**src/rtl/if_fetch_stage_if.sv**
```systemverilog
// Fetch-stage bus bundle: instruction-memory port plus the decode-facing
// output and execute-facing redirect signals.
interface if_fetch_stage_if;
  logic        imem_req;
  logic [31:0] imem_addr;
  logic [31:0] imem_rdata;
  logic        stall_i;
  logic        redirect_valid;
  logic [31:0] redirect_pc;
  logic [31:0] pc_if;
  logic [31:0] instruction_if;
  logic        if_valid;
  logic        fetch_err;
  logic [31:0] err_pc;
  logic [31:0] fetch_count;

  // Fetch stage side
  modport master (
    output imem_req, imem_addr, pc_if, instruction_if, if_valid,
           fetch_err, err_pc, fetch_count,
    input  imem_rdata, stall_i, redirect_valid, redirect_pc
  );

  // Memory / pipeline environment side
  modport slave (
    input  imem_req, imem_addr, pc_if, instruction_if, if_valid,
           fetch_err, err_pc, fetch_count,
    output imem_rdata, stall_i, redirect_valid, redirect_pc
  );
endinterface

```
**src/rtl/if_fetch_stage.sv**
```systemverilog
// Instruction-fetch stage: holds the fetch PC, issues word reads to a
// one-cycle-latency memory, buffers returned words across decode stalls in a
// one-entry skid, applies redirects and flags illegal fetch targets.
module if_fetch_stage #(
  parameter logic [31:0] RESET_PC         = 32'h0000_0000,
  parameter int unsigned IMEM_DEPTH_WORDS = 1024,
  parameter logic [31:0] NOP_INSTR        = 32'h0000_0013
) (
  input logic               clk,
  input logic               rst,
  if_fetch_stage_if.master  bus
);

  localparam logic [32:0] ImemLimit = 33'(IMEM_DEPTH_WORDS) * 33'd4;

  logic [31:0] pc_q, pc_d;
  logic        pending_q, pending_d;
  logic [31:0] pend_pc_q, pend_pc_d;
  logic [31:0] out_pc_q, out_pc_d;
  logic [31:0] out_instr_q, out_instr_d;
  logic        out_valid_q, out_valid_d;
  logic [31:0] skid_pc_q, skid_pc_d;
  logic [31:0] skid_instr_q, skid_instr_d;
  logic        skid_full_q, skid_full_d;
  logic        err_q, err_d;
  logic [31:0] err_pc_q, err_pc_d;
  logic [31:0] count_q, count_d;

  logic [31:0] issue_addr;
  logic        want_issue;
  logic        addr_bad;
  logic        issue;
  logic        accept;

  // Issue decision. A full skid only exists while decode is stalled or in the
  // cycle the stall releases (when it drains), so gating on stall covers it and
  // lets issue resume in the release cycle without a bubble. A redirect issues
  // its target regardless, since the skid is flushed at the same edge.
  always_comb begin
    issue_addr = bus.redirect_valid ? bus.redirect_pc : pc_q;
    want_issue = !rst && !err_q && (bus.redirect_valid || !bus.stall_i);
    addr_bad   = (issue_addr[1:0] != 2'b00) || ({1'b0, issue_addr} >= ImemLimit);
    issue      = want_issue && !addr_bad;
    accept     = out_valid_q && !bus.stall_i && !bus.redirect_valid;
  end

  // Next-state for PC, pending read, output register, skid, error and counter.
  always_comb begin
    pc_d         = pc_q;
    pending_d    = 1'b0;
    pend_pc_d    = pend_pc_q;
    out_pc_d     = out_pc_q;
    out_instr_d  = out_instr_q;
    out_valid_d  = out_valid_q;
    skid_pc_d    = skid_pc_q;
    skid_instr_d = skid_instr_q;
    skid_full_d  = skid_full_q;
    err_d        = err_q;
    err_pc_d     = err_pc_q;
    count_d      = count_q;

    if (issue) begin
      pc_d      = issue_addr + 32'd4;
      pending_d = 1'b1;
      pend_pc_d = issue_addr;
    end

    if (want_issue && addr_bad) begin
      err_d    = 1'b1;
      err_pc_d = issue_addr;
    end

    if (accept && (count_q != 32'hFFFF_FFFF)) begin
      count_d = count_q + 32'd1;
    end

    if (bus.redirect_valid) begin
      // Flush: in-flight response dropped, buffered words discarded.
      out_valid_d = 1'b0;
      out_instr_d = NOP_INSTR;
      skid_full_d = 1'b0;
    end else if (!out_valid_q || accept) begin
      if (skid_full_q) begin
        // Skid drains first to keep order; a new response backfills it.
        out_pc_d    = skid_pc_q;
        out_instr_d = skid_instr_q;
        out_valid_d = 1'b1;
        skid_full_d = pending_q;
        if (pending_q) begin
          skid_pc_d    = pend_pc_q;
          skid_instr_d = bus.imem_rdata;
        end
      end else if (pending_q) begin
        out_pc_d    = pend_pc_q;
        out_instr_d = bus.imem_rdata;
        out_valid_d = 1'b1;
      end else begin
        out_valid_d = 1'b0;
        out_instr_d = NOP_INSTR;
      end
    end else if (pending_q) begin
      skid_pc_d    = pend_pc_q;
      skid_instr_d = bus.imem_rdata;
      skid_full_d  = 1'b1;
    end
  end

  // State registers with asynchronous reset.
  always_ff @(posedge clk or posedge rst) begin
    if (rst) begin
      pc_q         <= RESET_PC;
      pending_q    <= 1'b0;
      pend_pc_q    <= 32'h0;
      out_pc_q     <= RESET_PC;
      out_instr_q  <= NOP_INSTR;
      out_valid_q  <= 1'b0;
      skid_pc_q    <= 32'h0;
      skid_instr_q <= 32'h0;
      skid_full_q  <= 1'b0;
      err_q        <= 1'b0;
      err_pc_q     <= 32'h0;
      count_q      <= 32'h0;
    end else begin
      pc_q         <= pc_d;
      pending_q    <= pending_d;
      pend_pc_q    <= pend_pc_d;
      out_pc_q     <= out_pc_d;
      out_instr_q  <= out_instr_d;
      out_valid_q  <= out_valid_d;
      skid_pc_q    <= skid_pc_d;
      skid_instr_q <= skid_instr_d;
      skid_full_q  <= skid_full_d;
      err_q        <= err_d;
      err_pc_q     <= err_pc_d;
      count_q      <= count_d;
    end
  end

  assign bus.imem_req       = issue;
  assign bus.imem_addr      = issue_addr;
  assign bus.pc_if          = out_pc_q;
  assign bus.instruction_if = out_instr_q;
  assign bus.if_valid       = out_valid_q;
  assign bus.fetch_err      = err_q;
  assign bus.err_pc         = err_pc_q;
  assign bus.fetch_count    = count_q;

endmodule
```
**src/flat_wrapper.sv**
```systemverilog
// flat-port wrapper written by rule: the top's interface ports become plain ports
module if_fetch_stage_flat 
#(
  parameter logic [31:0] RESET_PC         = 32'h0000_0000,
  parameter int unsigned IMEM_DEPTH_WORDS = 1024,
  parameter logic [31:0] NOP_INSTR        = 32'h0000_0013
)
  (clk, rst, bus_imem_req, bus_imem_addr, bus_pc_if, bus_instruction_if, bus_if_valid, bus_fetch_err, bus_err_pc, bus_fetch_count, bus_imem_rdata, bus_stall_i, bus_redirect_valid, bus_redirect_pc);
  if_fetch_stage_if bus_i ();
  input logic clk;
  input logic rst;
  output wire logic [$bits(bus_i.imem_req)-1:0] bus_imem_req;
  output wire logic [$bits(bus_i.imem_addr)-1:0] bus_imem_addr;
  output wire logic [$bits(bus_i.pc_if)-1:0] bus_pc_if;
  output wire logic [$bits(bus_i.instruction_if)-1:0] bus_instruction_if;
  output wire logic [$bits(bus_i.if_valid)-1:0] bus_if_valid;
  output wire logic [$bits(bus_i.fetch_err)-1:0] bus_fetch_err;
  output wire logic [$bits(bus_i.err_pc)-1:0] bus_err_pc;
  output wire logic [$bits(bus_i.fetch_count)-1:0] bus_fetch_count;
  input wire logic [$bits(bus_i.imem_rdata)-1:0] bus_imem_rdata;
  input wire logic [$bits(bus_i.stall_i)-1:0] bus_stall_i;
  input wire logic [$bits(bus_i.redirect_valid)-1:0] bus_redirect_valid;
  input wire logic [$bits(bus_i.redirect_pc)-1:0] bus_redirect_pc;
  assign bus_imem_req = bus_i.imem_req;
  assign bus_imem_addr = bus_i.imem_addr;
  assign bus_pc_if = bus_i.pc_if;
  assign bus_instruction_if = bus_i.instruction_if;
  assign bus_if_valid = bus_i.if_valid;
  assign bus_fetch_err = bus_i.fetch_err;
  assign bus_err_pc = bus_i.err_pc;
  assign bus_fetch_count = bus_i.fetch_count;
  assign bus_i.imem_rdata = bus_imem_rdata;
  assign bus_i.stall_i = bus_stall_i;
  assign bus_i.redirect_valid = bus_redirect_valid;
  assign bus_i.redirect_pc = bus_redirect_pc;
  if_fetch_stage #(.RESET_PC(RESET_PC), .IMEM_DEPTH_WORDS(IMEM_DEPTH_WORDS), .NOP_INSTR(NOP_INSTR)) u_core (.clk(clk), .rst(rst), .bus(bus_i));
endmodule
```
**config.mk**
```make
export PLATFORM = asap7
export DESIGN_NAME = if_fetch_stage_flat
export DESIGN_NICKNAME = d
export VERILOG_FILES = /design/src/rtl/if_fetch_stage_if.sv /design/src/rtl/if_fetch_stage.sv /design/src/flat_wrapper.sv
export SDC_FILE = /design/constraint.sdc
export NUM_CORES = 1
export LEC_CHECK = 0
export ABC_CLOCK_PERIOD_IN_PS = 1540
export BUFFER_PORTS_ARGS = -buffer_cell BUFx4_ASAP7_75t_R
export CAP_MARGIN = 10
export CELL_PAD_IN_SITES_DETAIL_PLACEMENT = 2
export CELL_PAD_IN_SITES_GLOBAL_PLACEMENT = 2
export CORE_MARGIN = 1
export CORE_UTILIZATION = 39
export CORNER = BC
export CTS_BUF_LIST = BUFx8_ASAP7_75t_R
export CTS_CLUSTER_SIZE = 8
export DETAILED_ROUTE_END_ITERATION = 12
export GPL_TIMING_DRIVEN = 0
export PLACE_DENSITY_LB_ADDON = 0.1
export SYNTH_ARGS = -nofsm -noshare
export SYNTH_HDL_FRONTEND = slang
export SYNTH_SLANG_ARGS = --single-unit
```
**constraint.sdc**
```tcl
# times in ps, capacitances in fF
create_clock -name clk -period 1540 [get_ports clk]
set_clock_uncertainty 10 [all_clocks]
set_input_delay 0 -clock clk [delete_from_list [all_inputs] [get_ports clk]]
set_output_delay 0 -clock clk [all_outputs]
set_load 3 [all_outputs]
```
==> impl_metrics.py, run 1 <==
metrics = {
    "critical_path": {
        "crit_chain": "BUFx2 > BUFx2 > BUFx2 > BUFx4 > BUFx2 > BUFx2 > INVx3 > BUFx16f > BUFx16f > BUFx16f > OA211x2 > AND4x1 > BUFx3 > BUFx3 > BUFx6f > BUFx4",
        "worstPathRequired_ps": 1530,
        "cp_slowest_cell": "OA211x2",
        "crit_path_end_kind": "output port",
        "r2r_slack_ps": 1264,
        "worst_setup_path_start_kind": "primary input",
        "path_max_fanout": 52,
        "arrival_ps": 368,
        "slowest_delay_ps": 55,
        "timing_worst_setup_path_type": "in2out",
        "path_common_cell": "BUFx2",
    },
    "cells_and_area": {
        "nets": 2105,
        "syn_to_final_growth_pct": 38.23,
        "nFillCells": 3123,
        "final_cell_mix": "BUFx2, DFFASRHQNx1, TIEHIx1, BUFx4, INVx1",
        "final_common_cell": "BUFx2",
        "diodes": 0,
        "drive_gt1_share_pct": 45.54,
        "fin_util_pct": 54.51,
        "regArea_um2": 97.80,
        "multi_input_comb_area_um2": 67.35,
    },
    "sta": {
        "setup_viol": 0,
        "slew_headroom_pct": 59.68,
        "fin_crit_sh_pct": 24.52,
        "min_period_ps": 377.5,
        "max_clock_freq_ghz": 2.649,
        "finalHoldViolations": 0,
        "rsz0062_at_grt": "false",
        "slew_viol_final": 0,
        "worst_slew_pin_slew_ps": 129.0,
        "tns_ps": 0,
    },
    "synth": {
        "synthArstFlopShare_pct": 100.0,
        "synth_cells": 1218,
        "synth_top_area_share_pct": 54.24,
        "synth_flop_cell": "DFFASRHQNx1",
        "synth_cell_types": 36,
        "synth_area_leader_cell": "DFFASRHQNx1",
        "synthesis.area_um2": 180.3,
        "yosysSeqAreaShare_pct": 54.24,
        "syn_area_per_cell_um2": 0.1480,
        "synth_area_leaders": "DFFASRHQNx1, OA21x2, NAND2x1",
        "ys_seq_elements": 258,
        "yosysWarningCount": 1,
    },
    "power": {
        "peakVddDrop_v": 0.0007893,
        "p_switching_uw": 134.6,
        "p_leak_nw": 150.9,
        "p_comb_share_pct": 15.6,
        "p_int_uw": 348.5,
        "p_seq_share_pct": 41.3,
        "swShare_pct": 27.85,
        "pwr-share-clk_pct": 43.0,
        "cellPowerDensity_nw_per_um2": 1939,
    },
    "clock_tree": {
        "cts_resized": 0,
        "clk_pin_slew_ps": 11,
        "cts_made_buffers": 38,
        "cts_sinks": 258,
        "insertion_delay_ps": 63,
        "clk_path_buf_depth": 3,
        "cts_tree": "done",
        "ctsRootBufferMaster": "BUFx8",
        "htree_levels": 2,
    },
    "drt": {
        "drt-vias-per-instance": 6.695,
        "wire_per_inst_um": 2.677,
        "postRouteAntennaNets": 0,
        "first_pass_iters": 4,
        "drt_first_iter_violations": 325,
        "routed_wl_um": 5884,
        "drc": 0,
        "vias": 14720,
    },
    "status": {
        "status": "finished clean",
    },
    "floorplan": {
        "io_pins": 231,
        "die_area_um2": 552.3,
        "core_area_um2": 457.3,
        "rows": 79,
        "die_w_um": 23.50,
        "start_util_pct": 39.43,
        "chipHeight_um": 23.50,
    },
    "global_routing": {
        "grt_pass1_vias": 14640,
        "grt_overflow": 0,
        "grt_pass1_wl_um": 8929,
        "grt_usage_pct": 12.81,
        "grt_start_max_net_pins": 57,
    },
    "placed_design": {
        "gp_congestion": 0.5455,
        "io_buffers": 230,
        "hpwl_um": 3370,
    },
    "run": {
        "drv_cap": 0,
    },
    "worst_hold_path": {
        "hold_path_class": "in2reg",
    },
}
[path summary, 6_finish.rpt]
path	startpoint	endpoint	cells after the start
worst max-delay path	rst	bus_imem_req	16
worst min-delay path	bus_redirect_pc[12]	u_core.bus.err_pc[12]	6
worst max register to register	u_core.bus.fetch_count[21]	u_core.bus.fetch_count[19]	6
worst min register to register	u_core.pend_pc_q[20]	u_core.pend_pc_q[20]	1
max in group asynchronous	rst	u_core.pc_q[16]	10
min in group asynchronous	rst	u_core.bus.pc_if[21]	8
[synthesized netlist by cell type, types with 13 or more instances]
master	n
OA211x2	34
DFFASRHQNx1	258
OA21x2	113
INVx1	202
AO32x1	28
XNOR2x2	22
OR4x1	13
NOR2x1	86
BUFx2	67
NAND2x1	111
AND2x2	49
OR2x2	54
AO21x1	89
[flip-flops by register name, indices dropped and copies added (netlist names)]
register,flops
u_core.bus.err_pc,32
u_core.bus.fetch_count,32
u_core.bus.fetch_err,1
u_core.bus.if_valid,1
u_core.bus.instruction_if,32
u_core.bus.pc_if,32
u_core.pc_q,30
u_core.pend_pc_q,32
u_core.pending_q,1
u_core.skid_full_q,1
u_core.skid_instr_q,32
u_core.skid_pc_q,32
[power by group through the flow]
stage | registers (mW) | clock network, mW | logic (mW)
2_1_floorplan | 0.208 | 0 | 0.0377
4_1_cts | 0.200 | 0.208 | 0.0736
3_5_place_dp | 0.203 | 0 | 0.0596
3_3_place_gp | 0.210 | 0 | 0.0573
6_report | 0.200 | 0.208 | 0.0754
5_1_grt | 0.200 | 0.219 | 0.0790
[logic make-up (layout without fill, tap and decap cells)]
family,after synthesis,after routing,synth area share [%]
DFF,258,258,54.24
other,1,258,0.02426
AOI/OAI and AO/OA,287,287,16.46
and+or+nand+nor,356,356,17.91
xor gates and xnor gates,33,33,2.976
buffers and inverters,283,848,8.385
[critical path, delay by kind of cell]
family / cells / cell delay (ps)
buf+inv: 14 / 237
compound gates: 1 / 55
simple gates: 1 / 13
[final cells by class]
class,count,area share [%]
multi-input cells,676,27.02
clock inverters,4,0.09359
plain buffers,81,2.521
tie cells,258,4.528
repair buffers,522,18.46
flip-flops and latches,258,39.24
inverters,202,3.557
clock buffers,39,2.738
well taps,158,1.848
[layer usage]
metal	vias up	routed length (µm)	GRT usage [%]
M4	178	495	3.865
M6	0	0	0
M5	0	166	2.378
M2	8470	2105	27.62
M3	839	3117	28.39
M1	5228	-	-
M7	-	0	0
[metrics by stage]
step / area [µm²] / total power [mW] / setup WS, ps / cells / hold WS (ps)
after floorplan: 191.6 / 0.2452 / 735.0 / 1475 / -5.466
after global placement: 219.6 / 0.2671 / 477.5 / 1863 / 13.76
after detailed placement: 221.3 / 0.2630 / 1215 / 1868 / 9.817
after CTS: 249.2 / 0.4810 / 1207 / 2198 / 0.4291
after global routing: 249.2 / 0.4979 / 1160 / 2198 / 2.252
final: 249.2 / 0.4833 / 1162 / 2198 / 4.711
[timing repair]
action | in CTS | in global routing
hold endpoints to repair | 188 | 0
hold buffers | 287 | 0
setup buffers | 0 | 0
No activity file was read; power rests on OpenSTA's default activity.
==> inputs of run 2 (changes only) <==
--- a/config.mk
+++ b/config.mk
@@ -5,13 +5,13 @@
 export SDC_FILE = /design/constraint.sdc
 export NUM_CORES = 1
 export LEC_CHECK = 0
-export ABC_CLOCK_PERIOD_IN_PS = 1540
+export ABC_CLOCK_PERIOD_IN_PS = 330
 export BUFFER_PORTS_ARGS = -buffer_cell BUFx4_ASAP7_75t_R
 export CAP_MARGIN = 10
 export CELL_PAD_IN_SITES_DETAIL_PLACEMENT = 2
 export CELL_PAD_IN_SITES_GLOBAL_PLACEMENT = 2
 export CORE_MARGIN = 1
-export CORE_UTILIZATION = 39
+export CORE_UTILIZATION = 36
 export CORNER = BC
 export CTS_BUF_LIST = BUFx8_ASAP7_75t_R
 export CTS_CLUSTER_SIZE = 8
==> constraint.sdc (replaced) <==
# times in ps, capacitances in fF
create_clock -name clk -period 330 [get_ports clk]
set_clock_uncertainty 10 [all_clocks]
set_input_delay 0 -clock clk [delete_from_list [all_inputs] [get_ports clk]]
set_output_delay 0 -clock clk [all_outputs]
set_load 3 [all_outputs]
==> run 2 against run 1 <==
Non-clock buffer count fell by 14. Register-to-register slack got worse by 1200 ps. Global-route usage is 2.0 points lower. Sequential power increased to 4.7 times the previous value. Via count decreased by 3.1%. Routed wire length decreased by 9.8%. Critical endpoint is now u_core.bus.err_pc[24]. Largest power group unchanged. Highest routed layer unchanged.
==> impl_metrics.py, run 2 (synthesis gave the netlist of run 1 again) <==
metrics = {
    "placed_design": {
        "io_buffers": 230,
        "placed_cell_area_um2": 220.8,
        "gp_congestion": 0.5464,
        "dp_slack_ps": 0.2613,
        "place_inst": 1872,
        "hpwl_um": 3371,
    },
    "critical_path": {
        "timing_worst_setup_path_type": "in2reg",
        "cp_slowest_cell": "OA211x2",
        "arrival_ps": 367,
        "slowest_delay_ps": 70,
        "worstPathRequired_ps": 377,
        "path_buf_inv": 12,
        "crit_chain": "BUFx2 > BUFx2 > BUFx2 > BUFx4 > BUFx2 > INVx6 > BUFx16f > BUFx16f > OA211x2 > INVx1 > AO31x2 > BUFx2 > BUFx2 > NAND2x1 > OA21x2 > BUFx2",
        "crit_path_end_kind": "flop",
        "critPathTopFamily": "buffers and inverters",
        "worst_setup_path_start_kind": "primary input",
        "path_common_cell": "BUFx2",
        "path_max_fanout": 74,
    },
    "worst_hold_path": {
        "hold_path_class": "in2reg",
    },
    "cells_and_area": {
        "final_cells": 2191,
        "drive_gt1_share_pct": 45.14,
        "nets": 2091,
        "syn_to_final_growth_pct": 37.49,
        "final_area_um2": 247.9,
        "multi_input_comb_area_um2": 67.35,
        "final_common_cell": "BUFx2",
        "fin_util_pct": 50.21,
        "nFillCells": 3339,
        "final_cell_mix": "BUFx2, DFFASRHQNx1, TIEHIx1, BUFx4, INVx1",
        "diodes": 0,
        "regArea_um2": 97.80,
    },
    "sta": {
        "max_clock_freq_ghz": 3.118,
        "worst_slew_pin_slew_ps": 288.7,
        "setup_viol": 0,
        "finalHoldViolations": 0,
        "rsz0062_at_grt": "false",
        "min_period_ps": 320.7,
        "tns_ps": 0,
        "fin_crit_sh_pct": 97.18,
        "setup_slack_ps": 9.314,
        "holdWs_ps": 3.857,
        "slew_headroom_pct": 9.791,
        "slew_viol_final": 0,
    },
    "global_routing": {
        "grt_usage_pct": 10.85,
        "grt_pass1_vias": 14230,
        "grt_start_max_net_pins": 76,
        "grt_overflow": 0,
        "grt_pass1_wl_um": 8111,
    },
    "drt": {
        "postRouteAntennaNets": 0,
        "vias": 14260,
        "drt-vias-per-instance": 6.509,
        "drt_first_iter_violations": 236,
        "drc": 0,
        "wl_m2_um": 2005,
        "routed_wl_um": 5309,
        "top_layer": "M5",
        "wire_per_inst_um": 2.423,
        "first_pass_iters": 4,
        "route.m3.wl_um": 2689,
        "dr_wl_m4_um": 432,
    },
    "power": {
        "p_seq_share_pct": 41.7,
        "swShare_pct": 27.49,
        "p_switching_uw": 616.1,
        "p_comb_share_pct": 15.4,
        "p_int_mw": 1.625,
        "peakVddDrop_v": 0.003027,
        "p_leak_nw": 149.3,
        "cellPowerDensity_nw_per_um2": 9039,
        "pwr-share-clk_pct": 43.0,
        "power.total_mw": 2.241,
    },
    "floorplan": {
        "core_area_um2": 493.8,
        "die_area_um2": 594.3,
        "die_w_um": 24.38,
        "rows": 82,
        "io_pins": 231,
        "start_util_pct": 36.52,
        "chipHeight_um": 24.38,
    },
    "clock_tree": {
        "ctsRootBufferMaster": "BUFx8",
        "cts_sinks": 258,
        "clk_path_buf_depth": 3,
        "htree_levels": 2,
        "clk_pin_slew_ps": 10,
        "cts_tree": "done",
        "cts_made_buffers": 38,
        "insertion_delay_ps": 63,
    },
    "run": {
        "drv_cap": 0,
    },
    "status": {
        "status": "finished clean",
    },
}
## run 2: path summary, 6_finish.rpt
kind	start	end	slack, ps	cells past startpoint
setup / recovery	rst	u_core.bus.err_pc[24]	9	16
hold / removal	bus_redirect_pc[2]	u_core.bus.err_pc[2]	4	6
setup reg to reg	u_core.bus.fetch_count[21]	u_core.bus.fetch_count[19]	55	6
hold reg to reg	u_core.bus.fetch_count[31]	u_core.bus.fetch_count[31]	30	1
max in group asynchronous	rst	u_core.bus.instruction_if[1]	159	8
min in group asynchronous	rst	u_core.skid_pc_q[18]	16	8
## run 2: cell type report
type | count | share of cell area [%]
clock inverter | 5 | 0.1059
tie | 258 | 4.552
multi-input combinational | 676 | 27.16
timing repair buffer | 510 | 18.00
buffer | 79 | 2.452
tap | 164 | 1.929
inverter | 202 | 3.593
clock buffer | 39 | 2.752
sequential | 258 | 39.45
## run 2: tightest hold or removal path: stages
cell and delay [ps]:
BUFx2 11, BUFx4 17, BUFx2 12, AO21x1 13, BUFx3 16, OA21x2 18
## run 2: timing repair
item,4_1_cts,5_1_grt
hold buffers,277,0
resized for setup,0,1
endpoints found under the hold margin,306,0
setup buffers,0,0
setup endpoints to repair,0,1
## run 2: metal layers
| metal | GRT usage, % | up-vias |
|---|---|---|
| M1 | - | 5202 |
| M2 | 23.90 | 8119 |
| M3 | 23.13 | 752 |
| M4 | 3.283 | 188 |
| M5 | 2.653 | 0 |
| M6 | 0 | 0 |
| M7 | 0 | - |
## run 2: power by group through the flow
stage / logic (mW) / clock network, mW / registers (mW)
after global routing: 0.361 / 1.02 / 0.934
after global placement: 0.269 / 0 / 0.956
after floorplan: 0.176 / 0 / 0.951
after CTS: 0.340 / 0.974 / 0.932
after detailed placement: 0.276 / 0 / 0.949
final: 0.344 / 0.963 / 0.933
==> inputs of run 3 (changes only) <==
--- a/config.mk
+++ b/config.mk
@@ -5,7 +5,6 @@
 export SDC_FILE = /design/constraint.sdc
 export NUM_CORES = 1
 export LEC_CHECK = 0
-export ABC_CLOCK_PERIOD_IN_PS = 330
 export BUFFER_PORTS_ARGS = -buffer_cell BUFx4_ASAP7_75t_R
 export CAP_MARGIN = 10
 export CELL_PAD_IN_SITES_DETAIL_PLACEMENT = 2
@@ -18,6 +17,7 @@
 export DETAILED_ROUTE_END_ITERATION = 12
 export GPL_TIMING_DRIVEN = 0
 export PLACE_DENSITY_LB_ADDON = 0.1
+export RECOVER_POWER = 50
 export SYNTH_ARGS = -nofsm -noshare
 export SYNTH_HDL_FRONTEND = slang
 export SYNTH_SLANG_ARGS = --single-unit
==> run 3 against run 2 <==
Routed wire length is the same. Combinational power is essentially flat. Critical path depth shrank 4. Critical path type is now in2out. Largest cell class unchanged.
==> impl_metrics.py, run 3 (synthesis gave the netlist of run 1 again) <==
metrics = {
    "drt": {
        "drc": 0,
        "first_pass_iters": 4,
        "drt_first_iter_violations": 234,
        "routed_wl_um": 5309,
        "drt-vias-per-instance": 6.487,
        "wire_per_inst_um": 2.423,
        "postRouteAntennaNets": 0,
        "vias": 14210,
    },
    "critical_path": {
        "cp_slowest_cell": "OA211x2",
        "arrival_ps": 314,
        "timing.rr.start": "u_core.bus.fetch_count[21]",
        "reg2reg_to": "u_core.bus.fetch_count[19]",
        "path_common_cell": "BUFx2",
        "crit_path_end_kind": "output port",
        "r2r_cells": 6,
        "path_max_fanout": 74,
        "worstPathRequired_ps": 320,
        "crit_chain": "BUFx2 > BUFx2 > BUFx2 > BUFx4 > BUFx2 > INVx6 > BUFx16f > BUFx16f > OA211x2 > AND4x1 > BUFx4f > BUFx4",
        "timing_worst_setup_path_type": "in2out",
        "r2r_slack_ps": 55,
        "slowest_delay_ps": 71,
        "cp-startpoint": "rst",
        "worst_setup_path_start_kind": "primary input",
    },
    "sta": {
        "fin_crit_sh_pct": 98.11,
        "setup_viol": 0,
        "max_clock_freq_ghz": 3.089,
        "worst_slew_pin_slew_ps": 292.2,
        "min_period_ps": 323.8,
        "finalHoldViolations": 0,
        "rsz0062_at_grt": "false",
        "tns_ps": 0,
        "slew_viol_final": 0,
        "slew_headroom_pct": 8.692,
    },
    "power": {
        "cellPowerDensity_nw_per_um2": 9042,
        "p_int_mw": 1.624,
        "swShare_pct": 27.48,
        "p_leak_nw": 149.0,
        "p_seq_share_pct": 41.7,
        "peakVddDrop_v": 0.003025,
        "p_switching_uw": 615.4,
        "p_comb_share_pct": 15.3,
        "pwr-share-clk_pct": 43.0,
    },
    "placed_design": {
        "gp_congestion": 0.5464,
        "hpwl_um": 3371,
        "io_buffers": 230,
        "place_inst": 1872,
    },
    "cells_and_area": {
        "nets": 2091,
        "final_cell_mix": "BUFx2, DFFASRHQNx1, TIEHIx1, BUFx4, INVx1",
        "syn_to_final_growth_pct": 37.36,
        "nFillCells": 3340,
        "final_cells": 2191,
        "drive_gt1_share_pct": 45.14,
        "diodes": 0,
        "multi_input_comb_area_um2": 67.35,
        "regArea_um2": 97.80,
        "fin_util_pct": 50.16,
        "final_common_cell": "BUFx2",
    },
    "run": {
        "drv_cap": 0,
    },
    "floorplan": {
        "die_w_um": 24.38,
        "core_area_um2": 493.8,
        "rows": 82,
        "start_util_pct": 36.52,
        "io_pins": 231,
        "die_area_um2": 594.3,
        "chipHeight_um": 24.38,
    },
    "global_routing": {
        "grt_pass1_vias": 14230,
        "grt_overflow": 0,
        "grt_usage_pct": 10.85,
        "grt_start_max_net_pins": 76,
        "grt_pass1_wl_um": 8111,
    },
    "clock_tree": {
        "cts_setup_buffers": 0,
        "htree_levels": 2,
        "insertion_delay_ps": 63,
        "cts_tree": "done",
        "ctsRootBufferMaster": "BUFx8",
        "cts_made_buffers": 38,
        "clk_path_buf_depth": 3,
        "cts_sinks": 258,
        "clk_pin_slew_ps": 10,
    },
    "worst_hold_path": {
        "worstHoldEndpoint": "u_core.bus.err_pc[2]",
        "hold_path_class": "in2reg",
        "holdPathStages": 6,
        "min-delay-start": "bus_redirect_pc[2]",
    },
    "status": {
        "status": "finished clean",
    },
}
-- run 3: cell count changes in the layout (fill, tap and decap cells not counted) --
| cell | previous run | this run |
|---|---|---|
| BUFx2 | 344 | 345 |
| BUFx16f | 3 | 2 |
-- run 3: cell type report --
cell class                      count  share of cell area, %
Sequential cell                   258                  39.49
Multi-Input combinational cell    676                  27.19
Timing Repair Buffer              510                  17.92
Tie cell                          258                  4.556
Inverter                          202                  3.597
Clock buffer                       39                  2.755
Buffer                             79                  2.455
Tap cell                          164                  1.931
Clock inverter                      5                 0.1060
-- run 3: what timing repair did --
item                                    4_1_cts  5_1_grt
endpoints found under the setup margin        0        1
hold buffers                                277        0
gates resized for setup                       0        1
endpoints found under the hold margin       306        0
-- run 3: power by group through the flow --
| stage | Sequential, mW | Clock (mW) | Combinational [mW] |
|---|---|---|---|
| floorplan | 0.951 | 0 | 0.176 |
| global placement | 0.956 | 0 | 0.269 |
| detailed placement | 0.949 | 0 | 0.276 |
| CTS | 0.932 | 0.974 | 0.340 |
| global route | 0.935 | 1.02 | 0.360 |
| finish | 0.934 | 0.963 | 0.342 |
-- run 3: routing by layer --
layer	GRT usage, %	wire length [µm]	vias up
M6	0	0	0
M2	23.90	1995	8085
M4	3.283	437	186
M5	2.653	180	0
M3	23.13	2695	741
M7	0	0	-
M1	-	-	5202
-- run 3: worst max path at each step --
stage / endpoint / slack [ps] / cells past startpoint
finish: bus_imem_req / 6 / 12
global route: bus_imem_req / 7 / 12
CTS: bus_imem_req / 17 / 8
detailed placement: u_core.bus.err_pc[20] / 0.3 / 11
global placement: u_core.bus.err_pc[24] / -131 / 9
floorplan: u_core.bus.err_pc[7] / 4 / 7
-- run 3: worst max-delay path, delay by kind of cell --
family	cells	cell delay, ps
simple gates	1	15
buf+inv	10	164
compound gates	1	71
-- run 3: per-stage QoR --
step	hold WS [ps]	total power, mW	setup slack [ps]	area [µm²]
floorplan	-5.466	1.127	4.086	191.6
global placement	12.90	1.225	-131.4	219.9
detailed placement	4.027	1.225	0.2613	220.8
CTS	0.07767	2.246	16.57	248.1
global route	1.540	2.313	6.920	247.7
finish	3.985	2.239	6.231	247.7
